File: src/rtl/seg_scan_display_if.sv
// +----------------------------------------------------------------------+
// | seg_scan_display_if : BCD time in, multiplexed 7-segment drive out   |
// | Rev 1.0                                                              |
// +----------------------------------------------------------------------+
`default_nettype none

interface seg_scan_display_if;
  logic       EN;
  logic [7:0] hour;
  logic [7:0] minute;
  logic [7:0] second;
  logic       lz_blank;
  logic [2:0] blink_sel;
  logic [5:0] an;
  logic [6:0] seg;
  logic       dp;

  modport master (
    output EN, hour, minute, second, lz_blank, blink_sel,
    input  an, seg, dp
  );

  modport slave (
    input  EN, hour, minute, second, lz_blank, blink_sel,
    output an, seg, dp
  );
endinterface

`default_nettype wire

File: src/rtl/seg_scan_display.sv
// +----------------------------------------------------------------------+
// | seg_scan_display : six-digit multiplexed common-anode scanner        |
// | Rev 1.0                                                              |
// +----------------------------------------------------------------------+
`default_nettype none

module seg_scan_display #(
  parameter int SCAN_DIV  = 100000,
  parameter int BLINK_DIV = 83
) (
  input  logic             CP,
  input  logic             CLR,
  seg_scan_display_if.slave bus
);

  localparam int            c_pw        = $clog2(SCAN_DIV);
  localparam int            c_fw        = (BLINK_DIV > 1) ? $clog2(BLINK_DIV) : 1;
  localparam logic [c_pw-1:0] c_pc_max  = c_pw'(SCAN_DIV - 1);
  localparam logic [c_fw-1:0] c_fc_max  = c_fw'(BLINK_DIV - 1);
  localparam logic [2:0]    c_last_slot = 3'd5;

  logic [c_pw-1:0] r_pc;
  logic [2:0]      r_idx;
  logic [23:0]     r_snap;
  logic [c_fw-1:0] r_fcnt;
  logic            r_phase;
  logic [5:0]      r_an;
  logic [6:0]      r_seg;
  logic            r_dp;

  logic            w_tick;
  logic            w_frame;
  logic [2:0]      w_idx_nxt;
  logic            w_phase_nxt;
  logic [23:0]     w_src;
  logic [3:0]      w_nib;
  logic            w_grp;
  logic            w_blank;
  logic            w_dp;

  function automatic logic [6:0] seg_decode(input logic [3:0] d);
    case (d)
      4'd0:    seg_decode = 7'b1000000;
      4'd1:    seg_decode = 7'b1111001;
      4'd2:    seg_decode = 7'b0100100;
      4'd3:    seg_decode = 7'b0110000;
      4'd4:    seg_decode = 7'b0011001;
      4'd5:    seg_decode = 7'b0010010;
      4'd6:    seg_decode = 7'b0000010;
      4'd7:    seg_decode = 7'b1111000;
      4'd8:    seg_decode = 7'b0000000;
      4'd9:    seg_decode = 7'b0010000;
      default: seg_decode = 7'b0111111;
    endcase
  endfunction

  always_comb begin
    w_tick      = bus.EN && (r_pc == c_pc_max);
    w_frame     = w_tick && (r_idx == c_last_slot);
    w_idx_nxt   = (r_idx == c_last_slot) ? 3'd0 : r_idx + 3'd1;
    // Blanking uses the phase in force after this edge so a frame is uniform.
    w_phase_nxt = r_phase ^ (w_frame && (r_fcnt == c_fc_max));
    // Slot 0 is shown on the capture edge itself, before the snapshot lands.
    w_src       = w_frame ? {bus.hour, bus.minute, bus.second} : r_snap;

    case (w_idx_nxt)
      3'd0:    w_nib = w_src[3:0];
      3'd1:    w_nib = w_src[7:4];
      3'd2:    w_nib = w_src[11:8];
      3'd3:    w_nib = w_src[15:12];
      3'd4:    w_nib = w_src[19:16];
      default: w_nib = w_src[23:20];
    endcase

    case (w_idx_nxt)
      3'd0, 3'd1: w_grp = bus.blink_sel[0];
      3'd2, 3'd3: w_grp = bus.blink_sel[1];
      default:    w_grp = bus.blink_sel[2];
    endcase

    w_blank = ((w_idx_nxt == c_last_slot) && bus.lz_blank && (w_nib == 4'd0))
              || (w_grp && w_phase_nxt);
    w_dp    = ~(~w_blank && ((w_idx_nxt == 3'd2) || (w_idx_nxt == 3'd4)) && ~r_snap[0]);
  end

  always_ff @(posedge CP or posedge CLR) begin
    if (CLR) begin
      r_pc    <= '0;
      r_idx   <= c_last_slot;
      r_snap  <= '0;
      r_fcnt  <= '0;
      r_phase <= 1'b0;
    end else if (w_tick) begin
      r_pc  <= '0;
      r_idx <= w_idx_nxt;
      if (w_frame) begin
        r_snap  <= {bus.hour, bus.minute, bus.second};
        r_fcnt  <= (r_fcnt == c_fc_max) ? '0 : r_fcnt + c_fw'(1);
        r_phase <= w_phase_nxt;
      end
    end else if (bus.EN) begin
      r_pc <= r_pc + c_pw'(1);
    end
  end

  always_ff @(posedge CP or posedge CLR) begin
    if (CLR) begin
      r_an  <= 6'h3F;
      r_seg <= 7'h7F;
      r_dp  <= 1'b1;
    end else if (w_tick) begin
      r_an  <= w_blank ? 6'h3F : ~(6'd1 << w_idx_nxt);
      r_seg <= w_blank ? 7'h7F : seg_decode(w_nib);
      r_dp  <= w_dp;
    end else if (!bus.EN) begin
      r_an  <= 6'h3F;
      r_seg <= 7'h7F;
      r_dp  <= 1'b1;
    end
  end

  assign bus.an  = r_an;
  assign bus.seg = r_seg;
  assign bus.dp  = r_dp;

endmodule

`default_nettype wire

File: src/flat_wrapper.sv
// flat-port wrapper written by rule: the top's interface ports become plain ports
module seg_scan_display_flat 
#(
  parameter int SCAN_DIV  = 100000,
  parameter int BLINK_DIV = 83
)
  (CP, CLR, bus_EN, bus_hour, bus_minute, bus_second, bus_lz_blank, bus_blink_sel, bus_an, bus_seg, bus_dp);
  seg_scan_display_if bus_i ();
  input  logic CP;
  input  logic CLR;
  input wire logic [$bits(bus_i.EN)-1:0] bus_EN;
  input wire logic [$bits(bus_i.hour)-1:0] bus_hour;
  input wire logic [$bits(bus_i.minute)-1:0] bus_minute;
  input wire logic [$bits(bus_i.second)-1:0] bus_second;
  input wire logic [$bits(bus_i.lz_blank)-1:0] bus_lz_blank;
  input wire logic [$bits(bus_i.blink_sel)-1:0] bus_blink_sel;
  output wire logic [$bits(bus_i.an)-1:0] bus_an;
  output wire logic [$bits(bus_i.seg)-1:0] bus_seg;
  output wire logic [$bits(bus_i.dp)-1:0] bus_dp;
  assign bus_i.EN = bus_EN;
  assign bus_i.hour = bus_hour;
  assign bus_i.minute = bus_minute;
  assign bus_i.second = bus_second;
  assign bus_i.lz_blank = bus_lz_blank;
  assign bus_i.blink_sel = bus_blink_sel;
  assign bus_an = bus_i.an;
  assign bus_seg = bus_i.seg;
  assign bus_dp = bus_i.dp;
  seg_scan_display #(.SCAN_DIV(SCAN_DIV), .BLINK_DIV(BLINK_DIV)) u_core (.CP(CP), .CLR(CLR), .bus(bus_i));
endmodule
File: config.mk
export PLATFORM = ihp-sg13g2
export DESIGN_NAME = seg_scan_display_flat
export DESIGN_NICKNAME = d
export VERILOG_FILES = /design/src/rtl/seg_scan_display_if.sv /design/src/rtl/seg_scan_display.sv /design/src/flat_wrapper.sv
export SDC_FILE = /design/constraint.sdc
export NUM_CORES = 1
export LEC_CHECK = 0
export ABC_AREA = 1
export BUFFER_PORTS_ARGS = -buffer_cell sg13g2_buf_2
export CAP_MARGIN = 20
export CORE_ASPECT_RATIO = 0.6
export CORE_MARGIN = 25
export CORE_UTILIZATION = 55
export DETAILED_ROUTE_END_ITERATION = 10
export MAX_ROUTING_LAYER = Metal4
export PLACE_DENSITY = 0.88
export SKIP_CTS_REPAIR_TIMING = 1
export SLEW_MARGIN = 10
export SYNTH_ARGS = -nofsm -noshare
export SYNTH_HDL_FRONTEND = slang
export SYNTH_SLANG_ARGS = --single-unit
File: constraint.sdc
create_clock -name CP -period 2.46 [get_ports CP]
set_input_delay 0.369 -clock CP [delete_from_list [all_inputs] [get_ports CP]]
set_output_delay 0.369 -clock CP [all_outputs]
set_load 0.01 [all_outputs]
# Word-level counts from Yosys, hierarchy flattened
# Memory sizes are Yosys's and may differ from the RTL's.
# Index checks and enable logic that the tools add are counted.
[classes]
bitwise = 5
mux = 15
eq_ne = 9
addsub = 3
reduce_logical = 16
shift = 1
[ops]
columns = ["op", "n"]
rows = [
  ["$mux 17", 2],
  ["$mux 7", 4],
  ["$mux 24", 1],
  ["$pmux 4 s5", 1],
  ["$mux 6", 3],
  ["$add 17x1->17 const B", 1],
  ["$eq 17x17->1 const B", 1],
  ["$eq 3x3->1 const B", 3],
  ["$logic_and 1x1->1", 8],
  ["$add 7x1->7 const B", 1],
  ["$eq 7x7->1 const B", 1],
  ["$eq 3x2->1 const B", 2],
  ["$not 6->6", 1],
  ["$shl 1x3->6 const A", 1],
  ["$logic_not 4->1", 1],
  ["$reduce_or 2->1", 2],
  ["$add 3x1->3 const B", 1],
  ["$eq 3x1->1 const B", 1],
  ["$logic_not 3->1", 1],
  ["$mux 3", 1],
  ["$not 1->1", 3],
  ["$logic_or 1x1->1", 2],
  ["$mux 1", 2],
  ["$ne 2x1->1 const B", 1],
  ["other kinds (4)", 4],
]
[word_totals]
rom_bits = 112
mem_count = 1
input_bits = 31
reg_bits = 66
output_inout_bits = 14
[mem_list]
columns = ["memory", "words", "word_bits", "read_ports", "rd_clocked_by_memory_dff", "write_ports", "line_no", "source"]
rows = [
  ["(name not given)", 16, 7, 1, 0, 0, "seg_scan_display.sv:42", "case (d)"],
]

# Longest topological paths before layout
# Gate-level depths: netlist of the first run.
[depth]
word_depth = 13
mapped_depth = 19

# Worst setup path after synthesis of the first run
# OpenSTA, ideal clock, no wires.
[synth_timing]
path_kind = "input-to-reg"
from = "input port bus_EN"
to = "register u_core.r_seg[0] (netlist: u_core.bus.seg[0])"
path_slack_ps = 801
t_arrival_ps = 1535
stages = 17
cell_sequence = "nand2_1 > nor2_1 > nand2_1 > nor2b_1 > nand3_1 > buf_2 > buf_4 > nand2_1 > nand2_1 > nand2_1 > nand3_1 > nor2_1 > nor2b_1 > a21oi_2 > buf_8 > nand3_1 > o21ai_1"
[synth_via]
elab_chain_cells = 9
word_cells_on_any_way = 14
cone_classes = "eq/ne: 1; mux: 4; bitwise: 1; reduce/logical: 7; memory: 1"
[synth_lines]
columns = ["element", "line_no", "source"]
rows = [
  ["start: declaration", "flat_wrapper.sv:11", "input wire logic [$bits(bus_i.EN)-1:0] bus_EN;"],
  ["branches (longest 9 deep; another with $mem_v2 16x7)", "--", ""],
  ["end signal: assignment", "seg_scan_display.sv:113", "r_seg <= w_blank ? 7'h7F : seg_decode(w_nib);"],
  ["end: declaration", "seg_scan_display.sv:28", "logic [6:0] r_seg;"],
]
# Parallel ways; which one is timed is not known.
# A chain may end at the register's enable or synchronous reset.

# Worst setup path in the final report of the first run
[layout_timing]
from = "register u_core.r_idx[0]"
to = "register u_core.r_an[3] (netlist: u_core.bus.an[3])"
[layout_via]
elab_chain_cells = 9
word_cells_on_any_way = 26
cone_classes = "add/sub: 1; eq/ne: 6; shift: 1; mux: 6; bitwise: 2; reduce/logical: 10"
[layout_lines]
columns = ["element", "line_no", "source"]
rows = [
  ["start: declaration", "seg_scan_display.sv:23", "logic [2:0] r_idx;"],
  ["start signal: assignment", "seg_scan_display.sv:89", "r_idx <= c_last_slot;"],
  ["start signal: assignment", "seg_scan_display.sv:95", "r_idx <= w_idx_nxt;"],
  ["$add 3x1->3 or $eq 3x3->1 (tied branches)", "seg_scan_display.sv:60, seg_scan_display.sv:59", ""],
  ["$mux 3 or $logic_and 1x1->1 (tied branches)", "seg_scan_display.sv:60, seg_scan_display.sv:59", ""],
  ["$eq 3x3->1, or another cell as far along", "seg_scan_display.sv:66", "case (w_idx_nxt)"],
  ["$pmux 4 s5 or $reduce_or 2->1 (tied branches)", "seg_scan_display.sv:66, seg_scan_display.sv:75", ""],
  ["$logic_not 4->1 or $pmux 1 s2 (tied branches)", "seg_scan_display.sv:81, seg_scan_display.sv:75", ""],
  ["$logic_and 1x1->1, on equally long branches", "seg_scan_display.sv:81, seg_scan_display.sv:82", ""],
  ["$logic_or 1x1->1", "seg_scan_display.sv:82", "|| (w_grp && w_phase_nxt);"],
  ["$mux 6 (*)", "seg_scan_display.sv:112", "r_an <= w_blank ? 6'h3F : ~(6'd1 << w_idx_nxt);"],
  ["$mux 6 (*)", "seg_scan_display.sv:111", "end else if (w_tick) begin"],
  ["end signal: assignment", "seg_scan_display.sv:112", ""],
  ["end: declaration", "seg_scan_display.sv:27", "logic [5:0] r_an;"],
]
# Mark *: on every way between the ends. The rest lies on a longest branch, timed or not.

==> impl_metrics.json, run 1 <==
{
  "status": "finished with violations",
  "violations": "fanout limit",
  "drv_slew": 0,
  "crit_buf_inv": 4,
  "worstSetupPathType": "reg2reg",
  "period_share_pct": 90.1,
  "hold_depth": 3,
  "synth.avg_cell_area_um2": 14.5,
  "clkSinkCount": 66,
  "regToRegStartpoint": "u_core.r_idx[0]",
  "crit_fanout": 8,
  "seq_area_frac_synth_pct": 52.4,
  "drt_iter0_markers": 249,
  "p_total_mw": 2.52,
  "drive_gt1_share_pct": 14.8,
  "gp_congestion": 0.610,
  "hold_ws_ps": 234,
  "row_count": 21,
  "power.density_nw_per_um2": 355,
  "synthTopCellsByArea": "dfrbpq_1 52%, nand2_1 14%, inv_1 5.3%",
  "final_util_pct": 65.9,
  "vias": 3016,
  "yosysTopAreaCellShare_pct": 52.4,
  "grt_use_total_pct": 9.49,
  "cts_tree": "done",
  "synth_seq_cells": 66,
  "vdd_drop_max_v": 0.00273,
  "min-delay-start": "bus_hour[2]",
  "route.metal3.wl_mm": 5.82,
  "nNetsFinal": 533,
  "die-width_um": 187,
  "maxCapViolCount": 0,
  "holdCritPathClass": "in2reg",
  "fin_setup_tns_ps": 0,
  "slowest_delay_ps": 230,
  "cts_buffer_depth": 2,
  "num_tap_cells": 0,
  "drv_fanout": 1,
  "cp_slowest_cell": "dfrbpq_1",
  "synthCells": 424,
  "r2r-end": "u_core.bus.an[3]",
  "fin_cells": 514,
  "wirelength_mm": 12.0,
  "r2r_cells": 16,
  "synth_warnings": 1,
  "start_kind": "flip-flop",
  "fin_skew_ps": 3.49,
  "wl_metal2_mm": 5.95,
  "fp.dieH_um": 132,
  "fmax_ghz": 0.451,
  "final_area_um2": 7100,
  "ios": 45,
  "cts_max_level": 4,
  "area_delta_synth_final_pct": 15.1,
  "cp_data_required_time_ps": 2660,
  "synth_area_um2": 6170,
  "wl_per_cell_um": 23.4,
  "synth_top_area_cell": "dfrbpq_1",
  "die-area_um2": 24700,
  "timing.critical_path.mode_cell": "nand2_1",
  "grt_pass1_wl_mm": 19.2,
  "dpl.cell_count": 483,
  "overflow": 0,
  "leakage_nw": 265,
  "crit_chain": "nor2_2 -> inv_2 -> nor2_2 -> nand3_1 -> buf_2 -> buf_1 -> o21ai_1 -> nand2_1 -> nand2_1 -> nor2_1 -> nand2_1 -> nor2_2 -> a21oi_2 -> buf_1 -> nand2_1 -> o21ai_1",
  "rrSetupSlack_ps": 240,
  "holdPathEnd": "u_core.r_snap[18]",
  "cp_top_family": "simple AND/OR/NAND/NOR gates",
  "synth_cell_types": 27,
  "fin_crit_ps": 2220,
  "setup_slack_ps": 243,
  "grt_max_degree": 17,
  "drtAntennaViolNets": 0,
  "pre_cts_slack_ps": 207,
  "cts_buffers": 17,
  "rsz0062_at_grt": "no",
  "finalSetupViolations": 0,
  "coreArea_um2": 10800,
  "arrival_ps": 2420,
  "syn-num-nets": 455,
  "cts-root-buf": "buf_4",
  "worst_pin_slew_ps": 612,
  "antenna_found_initial": 0,
  "clkTransAtPathRegs_ps": 30,
  "slew_headroom_pct": 75.6,
  "finalHoldViolations": 0,
  "metal4_length_um": 239,
  "port_buffers": 44,
  "grt_pass1_vias": 3138,
  "n_antenna_cell": 0,
  "drc_errors": 0,
  "start_util_pct": 57.2,
  "dr.pass1.iters": 4,
  "routed_via_density": 5.87,
  "place_area_um2": 6640,
  "end_kind": "flip-flop",
  "dp_hpwl_mm": 9.44,
  "insertion_delay_ps": 340
}
[cells in the final DEF, fill, tap and decap left out, drive strengths merged]
cell	n
o21ai	30
or2	1
nand2	121
xnor2	10
nor4	4
xor2	3
a21oi	9
nor2b	12
or3	1
nand2b	3
nor3	19
nand3	36
buf	84
a21o	2
nor2	29
inv	76
nand3b	2
nand4	6
dfrbpq	66
[kinds of logic (layout without fill, tap and decap cells)]
kind of cell,count (synthesis),in the layout,synth area share [%]
AND/OR/NAND/NOR,234,234,31.1
AO/OA/AOI/OAI,41,41,6.24
buffers and inverters,70,160,7.18
XOR/XNOR,13,13,3.06
flip-flops,66,66,52.4
[flip-flops by register name (all words and copies together), names as in the netlist]
signal / cells
u_core.r_idx: 3
u_core.bus.seg: 7
u_core.r_fcnt: 7
u_core.r_snap: 24
u_core.bus.dp: 1
u_core.bus.an: 6
u_core.r_phase: 1
u_core.r_pc: 17
[final cells by class]
class | count | area, um2
Fill cell | 555 | 3680
Sequential cell | 66 | 3230
Multi-Input combinational cell | 288 | 2490
Timing Repair Buffer | 67 | 568
Clock buffer | 17 | 392
Inverter | 62 | 341
Clock inverter | 14 | 76.2
[worst reg2reg max path: cells and delay by family, from the launching register on]
| family | cells | stage delay, ps |
|---|---|---|
| AND/OR/NAND/NOR | 9 | 930 |
| flip-flops | 1 | 230 |
| buffers and inverters | 4 | 560 |
| AO/OA/AOI/OAI | 3 | 370 |
[synth_stat cells]
library cell  instances
dfrbpq_1             66
xnor2_1              10
o21ai_1              30
nor2b_2               1
nand3b_1              2
nand2b_1              3
nand3_1              36
a21oi_1               8
nand2_1             118
nand2_2               3
buf_2                 3
nand4_1               6
nor2_2                7
or3_1                 1
nor2_1               22
nor4_1                4
a21oi_2               1
or2_1                 1
xor2_1                3
nor3_1               19
a21o_1                2
buf_4                 3
buf_1                 1
nor2b_1              11
inv_2                 2
inv_1                60
buf_8                 1
[worst max-delay path by stage]
stage                    start               end  cells after the start
2_1_floorplan              CLR  u_core.bus.an[0]                      1
4_1_cts        u_core.r_idx[0]  u_core.bus.an[3]                     16
3_5_place_dp            bus_EN  u_core.bus.an[3]                     18
3_3_place_gp            bus_EN  u_core.bus.an[3]                     17
6_report       u_core.r_idx[0]  u_core.bus.an[3]                     16
5_1_grt        u_core.r_idx[0]  u_core.bus.an[3]                     16
[where the power goes]
group | total (mW) | switching [mW] | internal (mW)
registers | 1.56 | 0.0344 | 1.52
logic | 0.143 | 0.0828 | 0.0598
clock network | 0.824 | 0.317 | 0.507
[metal layers]
metal / global-route usage, % / vias to the layer above / share of wire, %
Metal1: - / 1563 / -
Metal2: 16.2 / 1388 / 50
Metal3: 11.7 / 65 / 48
Metal4: 0 / 0 / 2.0
Metal5: - / - / 0
No activity file was read; power rests on OpenSTA's default activity.
==> inputs of run 2 (changes only) <==
- CORE_UTILIZATION: 55 -> 45
- PLACE_DENSITY: 0.88 -> 0.76
==> run 2 against run 1 <==
The flow still finishes with violations (fanout limit). Largest cell class unchanged. Critical endpoint unchanged. Critical path depth unchanged. Flip-flop and latch count is the same. Combinational power about the same. Sequential power barely moved. Global-route usage shrank 1.2 points. Register-to-register slack worse by 60 ps. Power rose by 22%. Die area is 15% higher. Non-clock buffer count did not move. Clock-buffer cell count did not move. Cell count did not move.
==> impl_metrics.json, run 2 (synthesized netlist as in run 1, its figures left out) <==
{
  "slowest_delay_ps": 250,
  "fp.dieH_um": 141,
  "drc_errors": 0,
  "vdd_drop_max_v": 0.0130,
  "drive_gt1_share_pct": 14.8,
  "layout_commonest_cell": "nand2_1",
  "regArea_um2": 3230,
  "cp_slowest_cell": "dfrbpq_1",
  "regMostFlops": "u_core.r_snap",
  "maxCapViolCount": 0,
  "crit_chain": "nor2_2 -> inv_2 -> nor2_2 -> nand3_1 -> buf_1 -> buf_1 -> nand2_1 -> nand2_1 -> nand2_1 -> nand3_1 -> nor2_1 -> nor2b_1 -> a21oi_2 -> buf_1 -> nand2_1 -> o21ai_1",
  "power.density_nw_per_um2": 414,
  "leakage_nw": 393,
  "cts_tree": "done",
  "ios": 45,
  "drv_slew": 0,
  "grt_max_degree": 17,
  "dp_hpwl_mm": 9.62,
  "cts_buffers": 17,
  "holdCritPathClass": "in2reg",
  "p_total_mw": 3.09,
  "num_tap_cells": 0,
  "start_kind": "flip-flop",
  "final_area_um2": 7460,
  "grt_pass1_vias": 3103,
  "place_area_um2": 6640,
  "multi_input_area_um2": 2490,
  "wl_per_cell_um": 23.6,
  "die-width_um": 201,
  "port_buffers": 44,
  "fin_skew_ps": 7.38,
  "fmax_ghz": 0.440,
  "grt_pass1_wl_mm": 19.1,
  "drv_fanout": 1,
  "nNetsFinal": 533,
  "fin_setup_tns_ps": 0,
  "wl_metal2_mm": 6.12,
  "slew_headroom_pct": 76.3,
  "most-common-layout-cells": "118 x nand2_1, 74 x inv_1, 66 x dfrbpq_1, 45 x buf_2, 36 x nand3_1",
  "cp_top_family": "simple AND/OR/NAND/NOR gates",
  "fin_crit_ps": 2270,
  "grt_use_total_pct": 8.29,
  "clkSinkCount": 66,
  "timing.critical_path.mode_cell": "nand2_1",
  "drt_iter0_markers": 190,
  "dr.pass1.iters": 4,
  "status": "finished with violations",
  "cts_buffer_depth": 2,
  "largest_reg_flops": 24,
  "route.metal3.wl_mm": 5.76,
  "final_util_pct": 57.1,
  "n_antenna_cell": 0,
  "crit_buf_inv": 4,
  "arrival_ps": 2450,
  "coreArea_um2": 13100,
  "cp_data_required_time_ps": 2640,
  "wirelength_mm": 12.1,
  "worst_pin_slew_ps": 595,
  "end_kind": "flip-flop",
  "period_share_pct": 92.4,
  "reg_top3": "u_core.r_snap: 24 flops, u_core.r_pc: 17 flops",
  "clkTransAtPathRegs_ps": 30,
  "cts_max_level": 4,
  "die-area_um2": 28300,
  "worstSetupPathType": "reg2reg",
  "cts-root-buf": "buf_8",
  "metal4_length_um": 233,
  "pre_cts_slack_ps": 195,
  "insertion_delay_ps": 300,
  "routed_via_density": 5.77,
  "crit_fanout": 8,
  "setup_slack_ps": 187,
  "rsz0062_at_grt": "no",
  "start_util_pct": 47.2,
  "violations": "fanout limit",
  "area_delta_synth_final_pct": 20.9,
  "row_count": 23,
  "finalHoldViolations": 0,
  "fillers": 715,
  "drtAntennaViolNets": 0,
  "antenna_found_initial": 0,
  "overflow": 0,
  "finalSetupViolations": 0,
  "vias": 2966,
  "gp_congestion": 0.586
}
[run 2: worst min-delay path, delay by kind of cell]
family	cells	cell delay, ps
simple gates	2	110
buf+inv	1	60
[run 2: final cells by class]
cell class,instances,share of cell area [%]
Sequential cell,66,43.3
Clock buffer,17,10.0
Clock inverter,14,1.02
Inverter,62,4.57
Timing Repair Buffer,67,7.61
Multi-Input combinational cell,288,33.4
[run 2: path summary, 6_finish.rpt]
check / to / depth (start not counted) / from / slack, ps
setup / recovery: u_core.bus.an[3] / 16 / u_core.r_idx[0] / 190
hold / removal: u_core.r_snap[17] / 3 / bus_hour[1] / 280
setup reg to reg: u_core.bus.an[3] / 16 / u_core.r_idx[0] / 190
hold reg to reg: u_core.r_pc[0] / 1 / u_core.r_pc[0] / 280
max in group asynchronous: u_core.r_snap[3] / 5 / CLR / 1440
min in group asynchronous: u_core.r_snap[14] / 2 / CLR / 450
[run 2: per-layer routing]
metal	up-vias	GRT usage, %	part of all wire, %
Metal5	-	-	0
Metal1	1563	-	-
Metal3	61	10.5	48
Metal2	1342	13.7	51
Metal4	0	0	1.9
[run 2: power breakdown]
part           internal, mW  switching (mW)
registers              1.52          0.0345
clock network         0.989           0.402
logic                0.0600          0.0809
total                  2.57           0.517
[run 2: per-stage QoR]
stage,hold slack (ps),std cells
finish,277,514
global route,265,514
CTS,266,514
detailed placement,271,483
global placement,273,483
floorplan,259,424
==> inputs of run 3 (changes only) <==
- CORE_ASPECT_RATIO: 0.6 -> 1.1
==> run 3 against run 2 <==
The flow still finishes with violations (fanout limit). Power is 19% lower. Largest power group unchanged. Via count rose by 2.4%. Sequential share of layout area up 1.9 points. Sequential power about the same. Global-route usage shrank 0.064 points. Largest cell class unchanged. Clock power fell by 41%. Combinational power increased by 3%. Fmax up 7.5%. Clock skew fell by 2.9 ps. Cell count increased by 0.97%. Worst setup slack improved by 160 ps. Highest routed layer unchanged.
==> impl_metrics.json, run 3 (synthesized netlist as in run 1, its figures left out) <==
{
  "wl_per_cell_um": 22.3,
  "violations": "fanout limit",
  "coreArea_um2": 13400,
  "drv_slew": 0,
  "die-area_um2": 27900,
  "grt_pass1_vias": 3164,
  "power.density_nw_per_um2": 353,
  "largest_reg_flops": 24,
  "drc_errors": 0,
  "crit_fanout": 8,
  "hold_depth": 3,
  "grt_max_degree": 17,
  "critical_path.startpoint": "u_core.r_idx[0]",
  "cts_buffers": 17,
  "layout_commonest_cell": "nand2_1",
  "grt_pass1_wl_mm": 19.0,
  "leakage_nw": 430,
  "gr-max-usage-layer": "Metal2",
  "period_share_pct": 85.9,
  "area_delta_synth_final_pct": 15.7,
  "cts_buffer_depth": 2,
  "drv_fanout": 1,
  "r2r_cells": 15,
  "dp_hpwl_mm": 9.17,
  "num_tap_cells": 0,
  "dr.pass1.iters": 4,
  "worstSetupPathType": "reg2reg",
  "fin_crit_ps": 2110,
  "fin_skew_ps": 4.47,
  "reg_top3": "u_core.r_snap: 24 flops, u_core.r_pc: 17 flops",
  "holdPathEnd": "u_core.r_snap[6]",
  "arrival_ps": 2330,
  "fin_setup_tns_ps": 0,
  "cp_data_required_time_ps": 2670,
  "overflow": 0,
  "status": "finished with violations",
  "ios": 45,
  "rrSetupSlack_ps": 350,
  "use_metal2_pct": 14.7,
  "regMostFlops": "u_core.r_snap",
  "min-delay-start": "bus_second[6]",
  "drtAntennaViolNets": 0,
  "r2r-end": "u_core.bus.an[3]",
  "slew_headroom_pct": 76.9,
  "setup_slack_ps": 347,
  "vdd_drop_max_v": 0.00673,
  "fmax_ghz": 0.473,
  "port_buffers": 44,
  "insertion_delay_ps": 330,
  "pre_cts_slack_ps": 211,
  "clkSinkCount": 66,
  "start_kind": "flip-flop",
  "clkTransAtPathRegs_ps": 30,
  "grtUsagemetal3_pct": 9.25,
  "finalSetupViolations": 0,
  "vias": 3038,
  "end_kind": "flip-flop",
  "worst_pin_slew_ps": 578,
  "finalHoldViolations": 0,
  "nNetsFinal": 538,
  "start_util_pct": 46.0,
  "maxCapViolCount": 0,
  "wirelength_mm": 11.6,
  "gr-usage-metal4_pct": 0.444,
  "drive_gt1_share_pct": 14.6,
  "rsz0062_at_grt": "no",
  "gp_congestion": 0.630,
  "antenna_found_initial": 0,
  "n_antenna_cell": 0,
  "cts_tree": "done",
  "die-width_um": 162,
  "drt_iter0_markers": 213,
  "row_count": 32,
  "fp.dieH_um": 173,
  "regToRegStartpoint": "u_core.r_idx[0]",
  "hold_ws_ps": 235,
  "routed_via_density": 5.85,
  "grt_use_total_pct": 8.22,
  "holdCritPathClass": "in2reg",
  "cts_max_level": 4,
  "most-common-layout-cells": "118 x nand2_1, 74 x inv_1, 66 x dfrbpq_1, 45 x buf_2, 36 x nand3_1",
  "cts-root-buf": "buf_4"
}
-- run 3: cell count changes in the layout (fill, tap and decap cells not counted), sizes merged --
cell | before | now
buf | 84 | 89
-- run 3: metal layers --
metal,vias up,wire length (um)
Metal5,-,0
Metal4,0,507
Metal3,83,5010
Metal2,1378,6070
Metal1,1577,-
-- run 3: power by group --
part           internal (mW)  switching, mW
clock                  0.506          0.309
combinational         0.0605         0.0849
sequential              1.52         0.0350
-- run 3: through the flow --
step | std cells | area (um2) | power (mW) | utilization, %
floorplan | 424 | 6170 | 1.66 | -
detailed placement | 488 | 6670 | 1.72 | 49.7
global route | 519 | 7140 | 2.61 | 53.2
global placement | 488 | 6670 | 1.70 | 49.7
finish | 519 | 7140 | 2.52 | 53.2
CTS | 519 | 7140 | 2.53 | 53.2
-- run 3: area by class of cell --
class                   count  area, um2
repair buffers             72        604
flip-flops and latches     66       3230
clock buffers              17        392
inverters                  62        341
clock inverters            14       76.2
multi-input cells         288       2490
fillers                   743       6270
-- run 3: critical path, stage by stage (launching register included) --
cell and delay, ps:
dfrbpq_1 230, nor2_2 190, inv_2 60, nor2_2 100, nand3_1 300, buf_1 210, nand2_1 60, nand2_1 70
nand2_1 60, nand3_1 90, nor2_1 100, nor2b_1 140, a21oi_2 120, buf_1 140, nand2_1 70, o21ai_1 50
-- run 3: how the worst max path moves through the flow --
stage                             end  slack [ps]  cells after the start
floorplan            u_core.bus.an[0]         730                      1
global placement     u_core.bus.an[3]         270                     17
detailed placement   u_core.bus.an[3]         210                     17
CTS                  u_core.bus.an[3]         320                     15
global route        u_core.bus.seg[0]          50                     15
finish               u_core.bus.an[3]         350                     15
